===== src/rtl/seven_seg_scan_mux.sv =====
// Three-digit seven-segment scan multiplexer with tear-free frame-boundary updates and blank guard slots.
// Optional macro BRIGHTNESS_EN adds a bright[3:0] input and a 4-bit PWM gate on the digit enable.
module seven_seg_scan_mux #(
  parameter int REFRESH_DIV    = 50000,
  parameter int BLANK_CYCLES   = 16,
  parameter bit SEG_ACTIVE_LOW = 1'b1,
  parameter bit DIG_ACTIVE_LOW = 1'b1
) (
  input  logic       clk,
  input  logic       rst,
  input  logic       load,
  input  logic [6:0] seg0_in,
  input  logic [6:0] seg1_in,
  input  logic [6:0] seg2_in,
`ifdef BRIGHTNESS_EN
  input  logic [3:0] bright,
`endif
  output logic [6:0] seg_out,
  output logic [2:0] dig_en,
  output logic       frame_done
);

  localparam int            CW        = (REFRESH_DIV > 1) ? $clog2(REFRESH_DIV) : 1;
  localparam logic [CW-1:0] CNT_LAST  = CW'(REFRESH_DIV - 1);
  localparam logic [CW-1:0] BLANK_END = CW'(BLANK_CYCLES);
  localparam logic [6:0]    SEG_OFF   = SEG_ACTIVE_LOW ? 7'h7F : 7'h00;
  localparam logic [2:0]    DIG_OFF   = DIG_ACTIVE_LOW ? 3'b111 : 3'b000;

  typedef enum logic {
    PH_BLANK,
    PH_SHOW
  } phase_e;

  logic [CW-1:0]   cnt_q, cnt_d;
  logic [1:0]      idx_q, idx_d;
  logic            pending_q, pending_d;
  logic [2:0][6:0] sh_q, sh_d;
  logic [2:0][6:0] ac_q, ac_d;
  logic [6:0]      seg_q, seg_d;
  logic [2:0]      dig_q, dig_d;
  logic            frame_done_q, frame_done_d;

  phase_e          phase;
  logic            boundary;
  logic            digit_on;
  logic [2:0][6:0] in_pat;
  logic [6:0]      cur_pat;
  logic [6:0]      seg_raw;
  logic [2:0]      dig_raw;

`ifdef BRIGHTNESS_EN
  logic [3:0] pwm_q, pwm_d;
`endif

  assign in_pat = {seg2_in, seg1_in, seg0_in};

  // NOTE: every signal written here gets a default first, so no path leaves one unassigned and no latch is inferred.
  always_comb begin
    cnt_d        = cnt_q + 1'b1;
    idx_d        = idx_q;
    pending_d    = pending_q;
    sh_d         = sh_q;
    ac_d         = ac_q;
    boundary     = (cnt_q == CNT_LAST) && (idx_q == 2'd2);
    frame_done_d = boundary;

    if (cnt_q == CNT_LAST) begin
      cnt_d = '0;
      idx_d = (idx_q == 2'd2) ? 2'd0 : idx_q + 2'd1;
    end

    // A strobe on the boundary itself goes straight to the active set and beats any older shadow.
    if (boundary) begin
      if (load) begin
        ac_d = in_pat;
      end else if (pending_q) begin
        ac_d = sh_q;
      end
      pending_d = 1'b0;
    end else if (load) begin
      sh_d      = in_pat;
      pending_d = 1'b1;
    end

    phase = (cnt_q < BLANK_END) ? PH_BLANK : PH_SHOW;

    case (idx_q)
      2'd0:    cur_pat = ac_q[0];
      2'd1:    cur_pat = ac_q[1];
      default: cur_pat = ac_q[2];
    endcase

`ifdef BRIGHTNESS_EN
    pwm_d    = pwm_q + 4'd1;
    digit_on = (phase == PH_SHOW) && ((bright == 4'hF) || (pwm_q < bright));
`else
    digit_on = (phase == PH_SHOW);
`endif

    seg_raw = (phase == PH_SHOW) ? cur_pat : 7'h00;
    dig_raw = digit_on ? (3'b001 << idx_q) : 3'b000;
    seg_d   = SEG_ACTIVE_LOW ? ~seg_raw : seg_raw;
    dig_d   = DIG_ACTIVE_LOW ? ~dig_raw : dig_raw;
  end

  // NOTE: state is updated with non-blocking assignments so every flop samples pre-edge values.
  always_ff @(posedge clk) begin
    if (rst) begin
      cnt_q        <= '0;
      idx_q        <= 2'd0;
      pending_q    <= 1'b0;
      // NOTE: the pattern stores are reset too, so a stale pending load can never surface after reset.
      sh_q         <= '0;
      ac_q         <= '0;
      seg_q        <= SEG_OFF;
      dig_q        <= DIG_OFF;
      frame_done_q <= 1'b0;
    end else begin
      cnt_q        <= cnt_d;
      idx_q        <= idx_d;
      pending_q    <= pending_d;
      sh_q         <= sh_d;
      ac_q         <= ac_d;
      seg_q        <= seg_d;
      dig_q        <= dig_d;
      frame_done_q <= frame_done_d;
    end
  end

`ifdef BRIGHTNESS_EN
  always_ff @(posedge clk) begin
    if (rst) begin
      pwm_q <= 4'd0;
    end else begin
      pwm_q <= pwm_d;
    end
  end
`endif

  assign seg_out    = seg_q;
  assign dig_en     = dig_q;
  assign frame_done = frame_done_q;

endmodule


===== config.mk =====
export PLATFORM = asap7
export DESIGN_NAME = seven_seg_scan_mux
export DESIGN_NICKNAME = d
export VERILOG_FILES = /design/src/rtl/seven_seg_scan_mux.sv
export SDC_FILE = /design/constraint.sdc
export NUM_CORES = 1
export LEC_CHECK = 0
export BUFFER_PORTS_ARGS = -buffer_cell BUFx4_ASAP7_75t_R
export CORE_ASPECT_RATIO = 0.75
export CORE_MARGIN = 3
export CORE_UTILIZATION = 45
export CORNER = BC
export DETAILED_ROUTE_END_ITERATION = 7
export PLACE_DENSITY = 0.75
export SYNTH_ARGS = -nofsm -noshare
export SYNTH_HDL_FRONTEND = slang
export SYNTH_SLANG_ARGS = --single-unit

===== constraint.sdc =====
# times in ps, capacitances in fF
create_clock -name clk -period 237 [get_ports clk]
set_input_delay 47.4 -clock clk [delete_from_list [all_inputs] [get_ports clk]]
set_output_delay 47.4 -clock clk [all_outputs]
set_load 1 [all_outputs]

# Word level (Yosys, flattened, before mapping)
# Cells that the tools add are included.
[word_totals]
reg_bits = 72
latch_bits = 0
ramBits = 0
rom_bits = 0
memories = 0
[op_classes]
n_addsub = 2
mul = 0
div_mod_pow = 0
magnitude_cmp = 1
eq_ne = 3
shifts = 1
muxes = 6
n_bitwise = 3
reduce_logical = 7
[ops]
columns = ["cell", "n"]
rows = [
  ["$mux 21", 2],
  ["$add 16x1->16 const B", 1],
  ["$eq 16x16->1 const B", 1],
  ["$lt 16x5->1 const B", 1],
  ["$pmux 7 s2", 1],
  ["$mux 7", 1],
  ["$not 7->7", 1],
  ["$reduce_and 2->1", 2],
  ["$reduce_or 2->1", 2],
  ["$mux 3", 1],
  ["$not 3->3", 1],
  ["$shl 1x2->3 const A", 1],
  ["$add 2x1->2 const B", 1],
  ["$eq 2x1->1 const B", 1],
  ["$eq 2x2->1 const B", 1],
  ["$logic_not 2->1", 1],
  ["$mux 2", 1],
  ["$reduce_bool 2->1", 1],
  ["$logic_and 1x1->1", 1],
  ["$not 1->1", 1],
]

# Logic depth before layout (Yosys ltp)
# Gate-level depths: netlist (run 1).
[depth]
word_depth = 4
mapped_depth = 6

# Worst setup path before layout (run 1)
# OpenSTA, ideal clock, no wires.
[synth_timing]
path_kind = "register to register"
from = "reg cnt_q[0]"
to = "reg cnt_q[12]"
arrival_ps = 178.5
t_required_ps = 222.1
setup_slack_ps = 43.6
stages_incl_launch_ff = 7
n_path_buf = 2
path_cell_list = "DFFHQNx1 OR5x1 BUFx3 OR4x1 BUFx6f XOR2x2 AND2x4"
[synth_via]
elab_chain_len = 2
word_cells_on_any_way = 3
cone_classes = "add/sub: 1; eq/ne: 1; reduce/logical: 1"
[synth_lines]
columns = ["element", "line_no", "text"]
rows = [
  ["start, declared", "34", "logic [CW-1:0] cnt_q, cnt_d;"],
  ["start signal, assigned", "119", "cnt_q <= cnt_d;"],
  ["parallel branches: the longest is 2 deep, another holds $add 16x1->16", "--", ""],
]
# Several ways; the timed one is not identified.
# A chain may end at the register's enable or synchronous reset.

# Worst setup path after layout (run 1)
[layout_timing]
from = "reg cnt_q[0]"
to = "reg ac_q[7] (netlist bit)"
[layout_via]
elab_chain_len = 3
[layout_lines]
columns = ["element", "line_no", "text"]
rows = [
  ["$eq 16x16->1", "64", "boundary = (cnt_q == CNT_LAST) && (idx_q == 2'd2);"],
  ["$logic_and 1x1->1", "64", ""],
  ["$reduce_and 2->1 (no line)", "--", ""],
  ["end signal, assigned", "114", "ac_q <= '0;"],
  ["end signal, assigned", "123", "ac_q <= ac_d;"],
  ["end, declared", "38", "logic [2:0][6:0] ac_q, ac_d;"],
]
# No other way between the ends.

==> summary.md, run 1 <==
| Metric | Value |
|---|---|
| Ys Warns | `1` |
| Inserted Clock Buffers | `9` |
| Die H | `about 15 um` |
| Gr usage total | `under 10%` |
| Post-synthesis sequential area ratio | `roughly two fifths` |
| Crit path kind | `reg2reg` |
| Clock Skew | `2.86 ps` |
| Die extent in x | `between 15 and 20 um` |
| Slowest CP cell | `DFFHQNx1` |
| ANT nets after route | `0` |
| Total congestion overflow | `0` |
| Distinct cells, synth | `31` |
| Main synth FF type | `DFFHQNx1` |
| Worst setup path end | `ac_q[7]` |
| Clk Latency, worst-skew pair | `roughly 46 ps` |
| Crit end category | `flip-flop` |
| Maximum buffer depth of the clock tree | `2` |
| Fill count | `501` |
| Max Cap Viol | `0` |
| Ys async rst share | `0%` |
| Drt pass-1 iters | `2` |
| Final worst-path setup slack | `32.3 ps` |
| Outcome | `finished clean` |
| Vias after detailed routing | `3,021` |
| Cell Pwr Density | `16,400 mW/mm2` |
| Critical path startpoint | `cnt_q[0]` |
| Initial Util | `between 40% and 50%` |
| H-tree levels | `3` |
| Final setup fails | `0` |
| Final nets | `between 300 and 400` |
| Crit path arrival time | `between 200 and 250 ps` |
| Pins Over Slew Limit | `0` |
| Wire per inst | `2.16 um` |
| Row Count | `33` |
| Dpl hpwl | `around 660 um` |
| Antenna cells | `0` |
| Crit-path max cell delay | `just over 50 ps` |
| Most instantiated cells after synthesis | `DFFHQNx1, AO21x1, NOR2x1` |
| DR DRC count | `0` |
| Crit path time final | `roughly 200 ps` |
| Gates resized, CTS repair | `0` |
| CTS Hold Bufs | `0` |
| Largest net degree at the start of global routing | `44` |
| Most instantiated library cell after synthesis | `DFFHQNx1` |
| Number of synthesized register bits | `72` |
| RSZ-0062 raised after global routing | `no` |
| Worst Tran Pin Value | `around 120 ps` |
| Cells after synthesis | `~320` |
| CTS tree | `built` |
| Top cells by area, synth | `DFFHQNx1, OA31x2, AOI221x1` |
| Final period util | `between 80% and 90%` |
| Final hold viol count | `0` |
| Final hold slack | `between 20 and 25 ps` |
| Area Overhead vs Synth | `11.8%` |
| Worst-path maximum fanout | `23` |
| Worst vdd ir | `roughly 5.5 mV` |
| Vias in the first global route | `~2,800` |
| Post-synth top area share | `roughly two fifths` |
| Ports | `35` |
| Worst path cell trace | `OR4x1 -> OR2x2 -> BUFx3 -> OA31x2 -> AOI211x1` |
| HP Class | `in2reg` |
| Placed Instances | `about 410` |
| I/O Buffers | `34` |
| DRT Wirelength | `910 um` |
| Worst Path Required | `around 270 ps` |
| Placer Congestion | `0.545` |
| CTS root buf | `BUFx4` |
| 1st-iter DRT viols | `59` |
| Worst r2r path cells | `5` |
| Mapped Nets | `roughly 350` |
| Setup Fix Bufs, Post-CTS | `0` |
| Sum of negative setup slack | `0 ps` |
| Clock-pin slew on the worst setup and hold paths | `between 15 and 20 ps` |
| Via density | `roughly 7.2` |
| Area leader, netlist | `DFFHQNx1` |
| Layout cell share with drive strength beyond 1 | `a little under two fifths` |
| Placeable Area | `approximately 110 um2` |
| Max-Slew Margin vs Limit | `62.6%` |
| R2r endpoint | `ac_q[7]` |
| P_leak | `between 30 and 40 nW` |
| R2R Setup Slk | `around 32 ps` |
| Final cell count without fillers | `roughly 420` |
| Global-route wire length before repair | `roughly 1.4 mm` |
| Syn_area_per_cell | `between 0.15 and 0.2 um2` |
| CTS sink count | `about 70` |
| Critical path launch point type | `flip-flop` |
| Die area | `around 280 um2` |
| Post-Syn Area | `approximately 50 um2` |
| Worst reg2reg startpoint | `cnt_q[0]` |
| Max Fclk | `roughly 5000 MHz` |
| Post-Place Worst Slack | `slightly above 40 ps` |
layout by cell type, fill, tap and decap left out, drive strengths merged:
cell    synthesis  final
XOR2            4      4
AND2            7      7
AO21           31     31
OA211          10     10
OR3             8      8
NOR2           22     22
AND5            1      1
AND4            3      3
DFFHQN         72     72
OA31           21     21
BUF            30     63
OR4             4      4
OAI21           6      6
AO211           1      1
OA21            3      3
INV            16     16
AND3           12     12
OR2            18     18
NOR3            1      1
AOI211         21     21
AOI221         21     21
OR5             3      3
NAND2           7      7
registers in the layout, summed over array words and instances, names as in the netlist:
name,cells
ac_q,21
cnt_q,16
dig_en,3
frame_done,1
idx_q,2
pending_q,1
seg_out,7
sh_q,21
cell families (layout without fill, tap and decap cells):
logic type | Yosys count | after routing | synth area share (%)
AOI/OAI and AO/OA | 114 | 114 | 34.6
and+or+nand+nor | 86 | 86 | 16.2
DFF | 72 | 72 | 41.1
buffers and inverters | 46 | 79 | 6.83
xor gates and xnor gates | 4 | 4 | 1.26
per-layer routing:
| layer | vias up | wire length [um] | GRT usage [%] |
|---|---|---|---|
| M2 | 1598 | 394 | 9.47 |
| M1 | 1234 | - | - |
| M5 | 0 | 26 | 1.15 |
| M3 | 168 | 368 | 6.47 |
| M6 | 0 | 0 | 0 |
| M7 | - | 0 | 0 |
| M4 | 21 | 120 | 2.40 |
critical path: cells and delay by family (launching register included):
kind	cells	cell delay [ps]
simple gates	2	67
buf+inv	1	32
compound gates	2	33
flops	1	52
cell type report:
class,count,area (um2),share of cell area [%]
Clock buffer,16,2.16,3.78
Sequential cell,72,21.0,36.8
Multi-Input combinational cell,204,26.6,46.5
Inverter,16,0.714,1.25
Timing Repair Buffer,47,4.72,8.28
Tap cell,66,1.92,3.37
through the flow:
stage	power, W	utilization [%]	instance area [um2]
6_report	0.000933	52.3	57.1
5_1_grt	0.000954	52.3	57.1
3_3_place_gp	0.000562	50.3	54.9
2_1_floorplan	0.000543	-	51.0
3_5_place_dp	0.000563	50.3	54.9
4_1_cts	0.000936	52.3	57.1
how the worst min path moves through the flow:
stage	end	cells past startpoint	slack, ps	start
2_1_floorplan	sh_q[19]	1	37	sh_q[19]
6_report	sh_q[2]	3	25	seg0_in[2]
4_1_cts	sh_q[2]	3	24	seg0_in[2]
3_5_place_dp	sh_q[8]	1	39	sh_q[8]
5_1_grt	sh_q[2]	3	24	seg0_in[2]
3_3_place_gp	sh_q[19]	1	38	sh_q[19]
power breakdown:
part / internal, W / switching, W / total, W / leakage (nW)
Sequential: 0.000468 / 0.00000899 / 0.000477 / 11.3
Combinational: 0.0000333 / 0.0000365 / 0.0000698 / 19.9
Clock: 0.000229 / 0.000158 / 0.000387 / 1.82
Total: 0.000730 / 0.000203 / 0.000933 / 33.1
Power figures use the tool's default switching activity.
==> run 2, diff against run 1 <==
==> constraint.sdc (replaced) <==
# times in ps, capacitances in fF
create_clock -name clk -period 237 [get_ports clk]
set_input_delay 23.7 -clock clk [delete_from_list [all_inputs] [get_ports clk]]
set_output_delay 23.7 -clock clk [all_outputs]
set_load 1 [all_outputs]
==> run 2 against run 1 <==
Worst setup slack improved by 0.77 ps. Cell count rose by 0.71%. Via count grew 1.8%. Cell area grew 0.18%. Critical path type unchanged. Critical endpoint is now ac_q[1].
==> summary.md, run 2 (synthesized netlist as in run 1, its figures left out) <==
| Metric | Value |
|---|---|
| Outcome | `finished clean` |
| Fill count | `511 (+2.0%)` |
| CTS root buf | `BUFx4` |
| Dpl hpwl | `653 um (-1.0%)` |
| H-tree levels | `3 (unchanged)` |
| Sum of negative setup slack | `0 ps (unchanged)` |
| Clock Skew | `3.15 ps (+0.290 ps)` |
| Global-route wire length before repair | `1.44 mm (unchanged)` |
| Wire per inst | `2.17 um (+0.27%)` |
| Crit end category | `flip-flop` |
| Drt pass-1 iters | `2 (unchanged)` |
| DRT M2 WL | `412 um (+4.6%)` |
| Worst Path Required | `271 ps (about the same)` |
| M3 wire len | `358 um (-2.7%)` |
| Critical path launch point type | `flip-flop` |
| ANT nets after route | `0 (unchanged)` |
| DR DRC count | `0 (unchanged)` |
| Crit path arrival time | `238 ps (about the same)` |
| Maximum buffer depth of the clock tree | `2 (unchanged)` |
| Max Cap Viol | `0 (unchanged)` |
| Max-Slew Margin vs Limit | `71.9% (+9.4 points)` |
| WL M4 | `115 um (-4.2%)` |
| FF+latch area | `21.0 um2 (unchanged)` |
| Crit path time final | `204 ps (-0.774 ps)` |
| Worst-path maximum fanout | `23 (unchanged)` |
| Pins Over Slew Limit | `0 (unchanged)` |
| Via density | `7.25 (+1.1%)` |
| Row Count | `33 (unchanged)` |
| Vias after detailed routing | `3,075 (+1.8%)` |
| Total power | `0.000929 W (-0.50%)` |
| Cell Pwr Density | `16,200 mW/mm2 (-0.67%)` |
| P_leak | `33.1 nW (about the same)` |
| Vias in the first global route | `2,751 (-2.0%)` |
| Die area | `279 um2 (unchanged)` |
| Area Overhead vs Synth | `12.0%` |
| Placeable Area | `109 um2 (unchanged)` |
| Final hold slack | `0.354 ps (-24.5 ps)` |
| Antenna cells | `0 (unchanged)` |
| Largest net degree at the start of global routing | `34 (-23%)` |
| Fin area | `57.2 um2 (+0.18%)` |
| Clock-pin slew on the worst setup and hold paths | `19 ps (+2 ps)` |
| Largest registers | `ac_q: 21 flops, sh_q: 21 flops, cnt_q: 16 flops` |
| Commonest non-fill, non-tap cell in the layout | `DFFHQNx1` |
| Placed instance area | `54.8 um2 (-0.27%)` |
| Worst vdd ir | `5.34 mV (-2.1%)` |
| Gr usage total | `3.98% (+0.012 points)` |
| Multi-input gate area | `26.6 um2 (unchanged)` |
| 1st-iter DRT viols | `74 (+25%)` |
| Layout cell share with drive strength beyond 1 | `37.7% (+0.53 points)` |
| CTS sink count | `72 (unchanged)` |
| Final hold viol count | `0 (unchanged)` |
| DRT Wirelength | `919 um (+0.99%)` |
| Gates resized, CTS repair | `0 (unchanged)` |
| Max Fclk | `4900 MHz (+0.38%)` |
| Die extent in x | `18.3 um (unchanged)` |
| Clk Latency, worst-skew pair | `48 ps (+2 ps)` |
| CTS tree | `built` |
| HP Class | `in2reg` |
| Final period util | `86.1% (-0.33 points)` |
| I/O Buffers | `34 (unchanged)` |
| Final setup fails | `0 (unchanged)` |
| Worst Tran Pin Value | `89.8 ps (-30.0 ps)` |
| Inserted Clock Buffers | `9 (unchanged)` |
| Final Util | `52.4% (+0.094 points)` |
| Commonest cells after routing, fill and taps aside | `DFFHQNx1, BUFx4, AO21x1` |
| Crit path kind | `reg2reg` |
| Total congestion overflow | `0 (unchanged)` |
| Ports | `35 (unchanged)` |
| Max layer used | `M5` |
| RSZ-0062 raised after global routing | `no` |
| Final nets | `377 (+0.80%)` |
| Placer Congestion | `0.539 (-0.99%)` |
| Die H | `15.2 um (unchanged)` |
| Initial Util | `46.7% (unchanged)` |
run 2: cell types whose count changed in the layout (fill, tap and decap cells not counted), sizes merged:
cell,previous run,this run
INV,16,18
BUF,63,64
run 2: critical path: stages, from the launching register on:
cell and delay [ps]:
DFFHQNx1 53, OR4x1 40, OR2x2 26, BUFx3 33, OA31x2 23, AOI211x1 10
run 2: final cells by class:
class / instances / share of cell area [%]
Multi-Input combinational cell: 204 / 46.5
Inverter: 16 / 1.25
Tap cell: 66 / 3.37
Clock buffer: 14 / 3.39
Clock inverter: 2 / 0.306
Sequential cell: 72 / 36.7
Timing Repair Buffer: 50 / 8.52
run 2: per-stage QoR:
step,instances,worst slack [ps]
detailed placement,404,38.9
global placement,404,41.4
finish,424,33.0
floorplan,322,43.6
CTS,424,34.3
global route,424,27.7
run 2: timing repair:
action,CTS,global route
hold endpoints to repair,13,0
setup buffers,0,0
endpoints found under the setup margin,0,0
hold buffers,4,0
run 2: worst paths after layout:
path              startpoint        to  slack (ps)  depth (start not counted)
setup / recovery    cnt_q[0]   ac_q[1]          33                          5
hold / removal    seg0_in[2]   sh_q[2]         0.4                          3
setup reg to reg    cnt_q[0]   ac_q[1]          33                          5
hold reg to reg     sh_q[19]  sh_q[19]          39                          1
run 2: metal layers:
metal	track usage [%]	up-vias
M5	1.44	0
M4	2.35	21
M1	-	1240
M7	0	-
M3	6.00	164
M6	0	0
M2	9.84	1650
run 2: power breakdown:
group          internal, W  total [W]  switching (W)
clock             0.000211   0.000382       0.000172
sequential        0.000467   0.000476     0.00000913
combinational    0.0000330  0.0000701      0.0000371
total             0.000711   0.000929       0.000218
==> run 3, diff against run 2 <==
--- a/config.mk
+++ b/config.mk
@@ -5,12 +5,14 @@
 export SDC_FILE = /design/constraint.sdc
 export NUM_CORES = 1
 export LEC_CHECK = 0
+export ABC_AREA = 1
 export BUFFER_PORTS_ARGS = -buffer_cell BUFx4_ASAP7_75t_R
 export CORE_ASPECT_RATIO = 0.75
 export CORE_MARGIN = 3
 export CORE_UTILIZATION = 45
 export CORNER = BC
 export DETAILED_ROUTE_END_ITERATION = 7
+export GPL_TIMING_DRIVEN = 0
 export PLACE_DENSITY = 0.75
 export SYNTH_ARGS = -nofsm -noshare
 export SYNTH_HDL_FRONTEND = slang
==> constraint.sdc (replaced) <==
# times in ps, capacitances in fF
create_clock -name clk -period 229 [get_ports clk]
set_input_delay 22.9 -clock clk [delete_from_list [all_inputs] [get_ports clk]]
set_output_delay 22.9 -clock clk [all_outputs]
set_load 1 [all_outputs]
==> run 3 against run 2 <==
Die area up 7.0%. Non-clock buffer count rose by 28. Global-route usage increased by 0.30 points. Power rose by 20%. Cell count up 41%. First-iteration DRC count did not move. Clock skew fell by 0.37 ps. Sequential cell count stayed put. Sequential share of layout area fell by 5.2 points. Critical path depth grew 4. Synthesized area increased by 11%. Core utilization grew 2.3 points. Critical path type unchanged. Largest cell class unchanged.
==> summary.md, run 3 <==
| Metric | Value |
|---|---|
| Outcome | `finished clean` |
| Worst Hold Path Cells | `4 (+1)` |
| Gr usage total | `4.28% (+0.30 points)` |
| I/O Buffers | `32 (-5.9%)` |
| Most instantiated cells after synthesis | `INVx1, DFFHQNx1, NAND2x1, AOI21x1, NOR2x1` |
| Max-Slew Margin vs Limit | `83.2% (+11 points)` |
| Cell Pwr Density | `16,800 mW/mm2 (+3.3%)` |
| Post-Place Worst Slack | `33.1 ps (-5.76 ps)` |
| Worst reg2reg startpoint | `cnt_q[9]` |
| Top cells by area, synth | `DFFHQNx1, NAND2x1, AOI21x1` |
| HP Class | `in2reg` |
| Post-Syn Area | `56.7 um2 (+11%)` |
| Maximum buffer depth of the clock tree | `2 (unchanged)` |
| Critical path launch point type | `flip-flop` |
| Sw power | `0.000247 W (+13%)` |
| Antenna cells | `0 (unchanged)` |
| R2R Setup Slk | `30 ps (-3 ps)` |
| Row Count | `35 (+6.1%)` |
| Compound-gate portion of the synthesized area | `21.5% (-13 points)` |
| P_leak | `42.3 nW (+28%)` |
| Placeable Area | `122 um2 (+12%)` |
| Max Cap Viol | `0 (unchanged)` |
| Ys async rst share | `0% (unchanged)` |
| Comb power frac | `10.2% (+2.7 points)` |
| Wire per inst | `1.71 um (-21%)` |
| Final Util | `54.6% (+2.3 points)` |
| Worst r2r path cells | `9 (+4)` |
| Largest registers | `ac_q: 21 flops, sh_q: 21 flops, cnt_q: 16 flops` |
| Initial Util | `46.5% (-0.26 points)` |
| Area Overhead vs Synth | `17.5%` |
| Worst Path Required | `264 ps (-6 ps)` |
| Die extent in x | `19.0 um (+3.6%)` |
| Sw frac | `22.1% (-1.4 points)` |
| Final hold viol count | `0 (unchanged)` |
| Via density | `6.13 (-15%)` |
| Commonest non-fill, non-tap cell in the layout | `INVx1` |
| Hold path startpoint | `seg1_in[3]` |
| Crit path arrival time | `235 ps (-3 ps)` |
| Mapped Nets | `480 (+39%)` |
| DR DRC count | `0 (unchanged)` |
| Max Fclk | `5020 MHz (+2.4%)` |
| Commonest cells after routing, fill and taps aside | `INVx1, DFFHQNx1, NAND2x1` |
| Clock-pin slew on the worst setup and hold paths | `18 ps (about the same)` |
| Most instantiated library cell after synthesis | `INVx1` |
| Pint | `0.000871 W (+23%)` |
| Dpl hpwl | `799 um (+22%)` |
| Sum of negative setup slack | `0 ps (unchanged)` |
| Clock Skew | `2.78 ps (-0.375 ps)` |
| CTS root buf | `BUFx4` |
| Placer Congestion | `0.533 (-1.1%)` |
| Fill count | `580 (+14%)` |
| Post-synth top area share | `37.0% (-4.1 points)` |
| Cells after synthesis | `456 (+42%)` |
| Vias in the first global route | `3,414 (+24%)` |
| Ys Warns | `1 (unchanged)` |
| Main synth FF type | `DFFHQNx1` |
| Distinct cells, synth | `28 (-9.7%)` |
| Clk Latency, worst-skew pair | `47 ps (about the same)` |
| Worst-path maximum fanout | `10 (-57%)` |
| Ports | `35 (unchanged)` |
| Largest net degree at the start of global routing | `13 (-62%)` |
| Final hold slack | `7.39 ps (+7.04 ps)` |
| Simple logic cell fraction of the synthesized area | `30.7% (+15 points)` |
| Crit path time final | `199 ps (-4.80 ps)` |
| Final period util | `87.0% (+0.91 points)` |
| Die H | `15.7 um (+3.3%)` |
| Final setup fails | `0 (unchanged)` |
| Main combinational cell family by area after synthesis | `simple AND/OR/NAND/NOR gates` |
| Adder-Cell Fraction of Synth Area | `0% (unchanged)` |
| Die area | `298 um2 (+7.0%)` |
| Number of synthesized register bits | `72 (unchanged)` |
| Sequential Power Share | `43.7% (-7.6 points)` |
| Inserted Clock Buffers | `9 (unchanged)` |
| ANT nets after route | `0 (unchanged)` |
| Drt pass-1 iters | `3 (+1)` |
| Vias after detailed routing | `3,665 (+19%)` |
| Post-synthesis sequential area ratio | `37.0% (-4.1 points)` |
| XOR/XNOR Fraction of Synth Area | `0.849% (-0.41 points)` |
| Total congestion overflow | `0 (unchanged)` |
| DRT Wirelength | `1.02 mm (+11%)` |
| Layout cell share with drive strength beyond 1 | `23.9% (-14 points)` |
| Final nets | `547 (+45%)` |
| RSZ-0062 raised after global routing | `no` |
| Area leader, netlist | `DFFHQNx1` |
| 1st-iter DRT viols | `74 (unchanged)` |
| CTS tree | `built` |
| Worst Tran Pin Value | `53.9 ps (-36.0 ps)` |
| Worst Hold Path EP | `sh_q[10]` |
| Final worst-path setup slack | `29.8 ps (-3.20 ps)` |
| H-tree levels | `3 (unchanged)` |
| Crit path kind | `reg2reg` |
| Worst vdd ir | `6.85 mV (+28%)` |
| Clock Power Share | `46.1% (+4.9 points)` |
| R2r endpoint | `sh_q[3]` |
| Global-route wire length before repair | `1.66 mm (+15%)` |
| Syn_area_per_cell | `0.124 um2 (-22%)` |
| Crit end category | `flip-flop` |
| CTS sink count | `72 (unchanged)` |
| Pins Over Slew Limit | `0 (unchanged)` |
[run 3: cell count changes in the layout (fill, tap and decap cells not counted), moves of 19 or more]
cell      before  now
AOI21x1        0   44
AOI211x1      21    0
OA31x2        21    0
INVx1         15   73
NAND3x1        0   22
BUFx2          4   35
NAND2x1        7   68
AOI221x1      21    0
NOR2x1        22   41
[run 3: timing repair]
| action | CTS | global route |
|---|---|---|
| hold buffers | 24 | 0 |
| setup buffers | 0 | 0 |
| endpoints found under the hold margin | 24 | 0 |
| gates resized for setup | 0 | 0 |
[run 3: worst max-delay path, cell delays in order, from the launching register on]
cell and delay, ps:
DFFHQNx1 54, NOR2x2 15, INVx2 9, NOR2x1 9
NAND2x1 18, NOR2x2 17, AOI21x1 21, BUFx6f 22
NAND2x1 9, AOI21x1 9
[run 3: final cells by class]
| type | instances | area, um2 | area share (%) |
|---|---|---|---|
| sequential | 72 | 21.0 | 31.5 |
| clock buffer | 16 | 2.89 | 4.33 |
| tap | 70 | 2.04 | 3.06 |
| inverter | 77 | 3.44 | 5.16 |
| buffer | 22 | 2.16 | 3.24 |
| timing repair buffer | 56 | 5.02 | 7.53 |
| multi-input combinational | 285 | 30.1 | 45.2 |
[run 3: cell families (layout without fill, tap and decap cells)]
group           count (synthesis)  count (layout)
flops                          72              72
simple gates                  170             170
xor+xnor                        3               3
buf+inv                        99             171
compound gates                112             112
[run 3: metal layers]
layer,wire length (um),GRT usage [%],up-vias
M7,0,0,-
M6,0,0,0
M5,24,1.03,0
M4,108,2.43,18
M3,424,7.08,148
M2,467,10.4,1923
M1,-,-,1576
[run 3: worst max-delay path by stage]
stage           endpoint  cells past startpoint  slack [ps]      start
4_1_cts          sh_q[3]                      9          32   cnt_q[9]
6_report         sh_q[3]                      9          30   cnt_q[9]
3_3_place_gp    cnt_q[2]                      8          33  cnt_q[10]
2_1_floorplan  pending_q                      8          48   cnt_q[9]
3_5_place_dp    cnt_q[2]                      8          33  cnt_q[11]
5_1_grt         sh_q[20]                      9          23   cnt_q[9]
[run 3: metrics by stage]
step	std cells	total power [W]	cell area [um2]
floorplan	456	0.000586	56.7
global placement	558	0.000611	62.0
detailed placement	558	0.000612	62.0
CTS	598	0.00112	66.6
global route	598	0.00114	66.6
finish	598	0.00112	66.6
[run 3: power groups by stage]
stage	Combinational [W]	Sequential [W]	Clock, W
5_1_grt	0.000119	0.000489	0.000534
3_3_place_gp	0.000104	0.000506	0
2_1_floorplan	0.0000805	0.000506	0
3_5_place_dp	0.000105	0.000506	0
4_1_cts	0.000115	0.000489	0.000521
6_report	0.000114	0.000489	0.000516
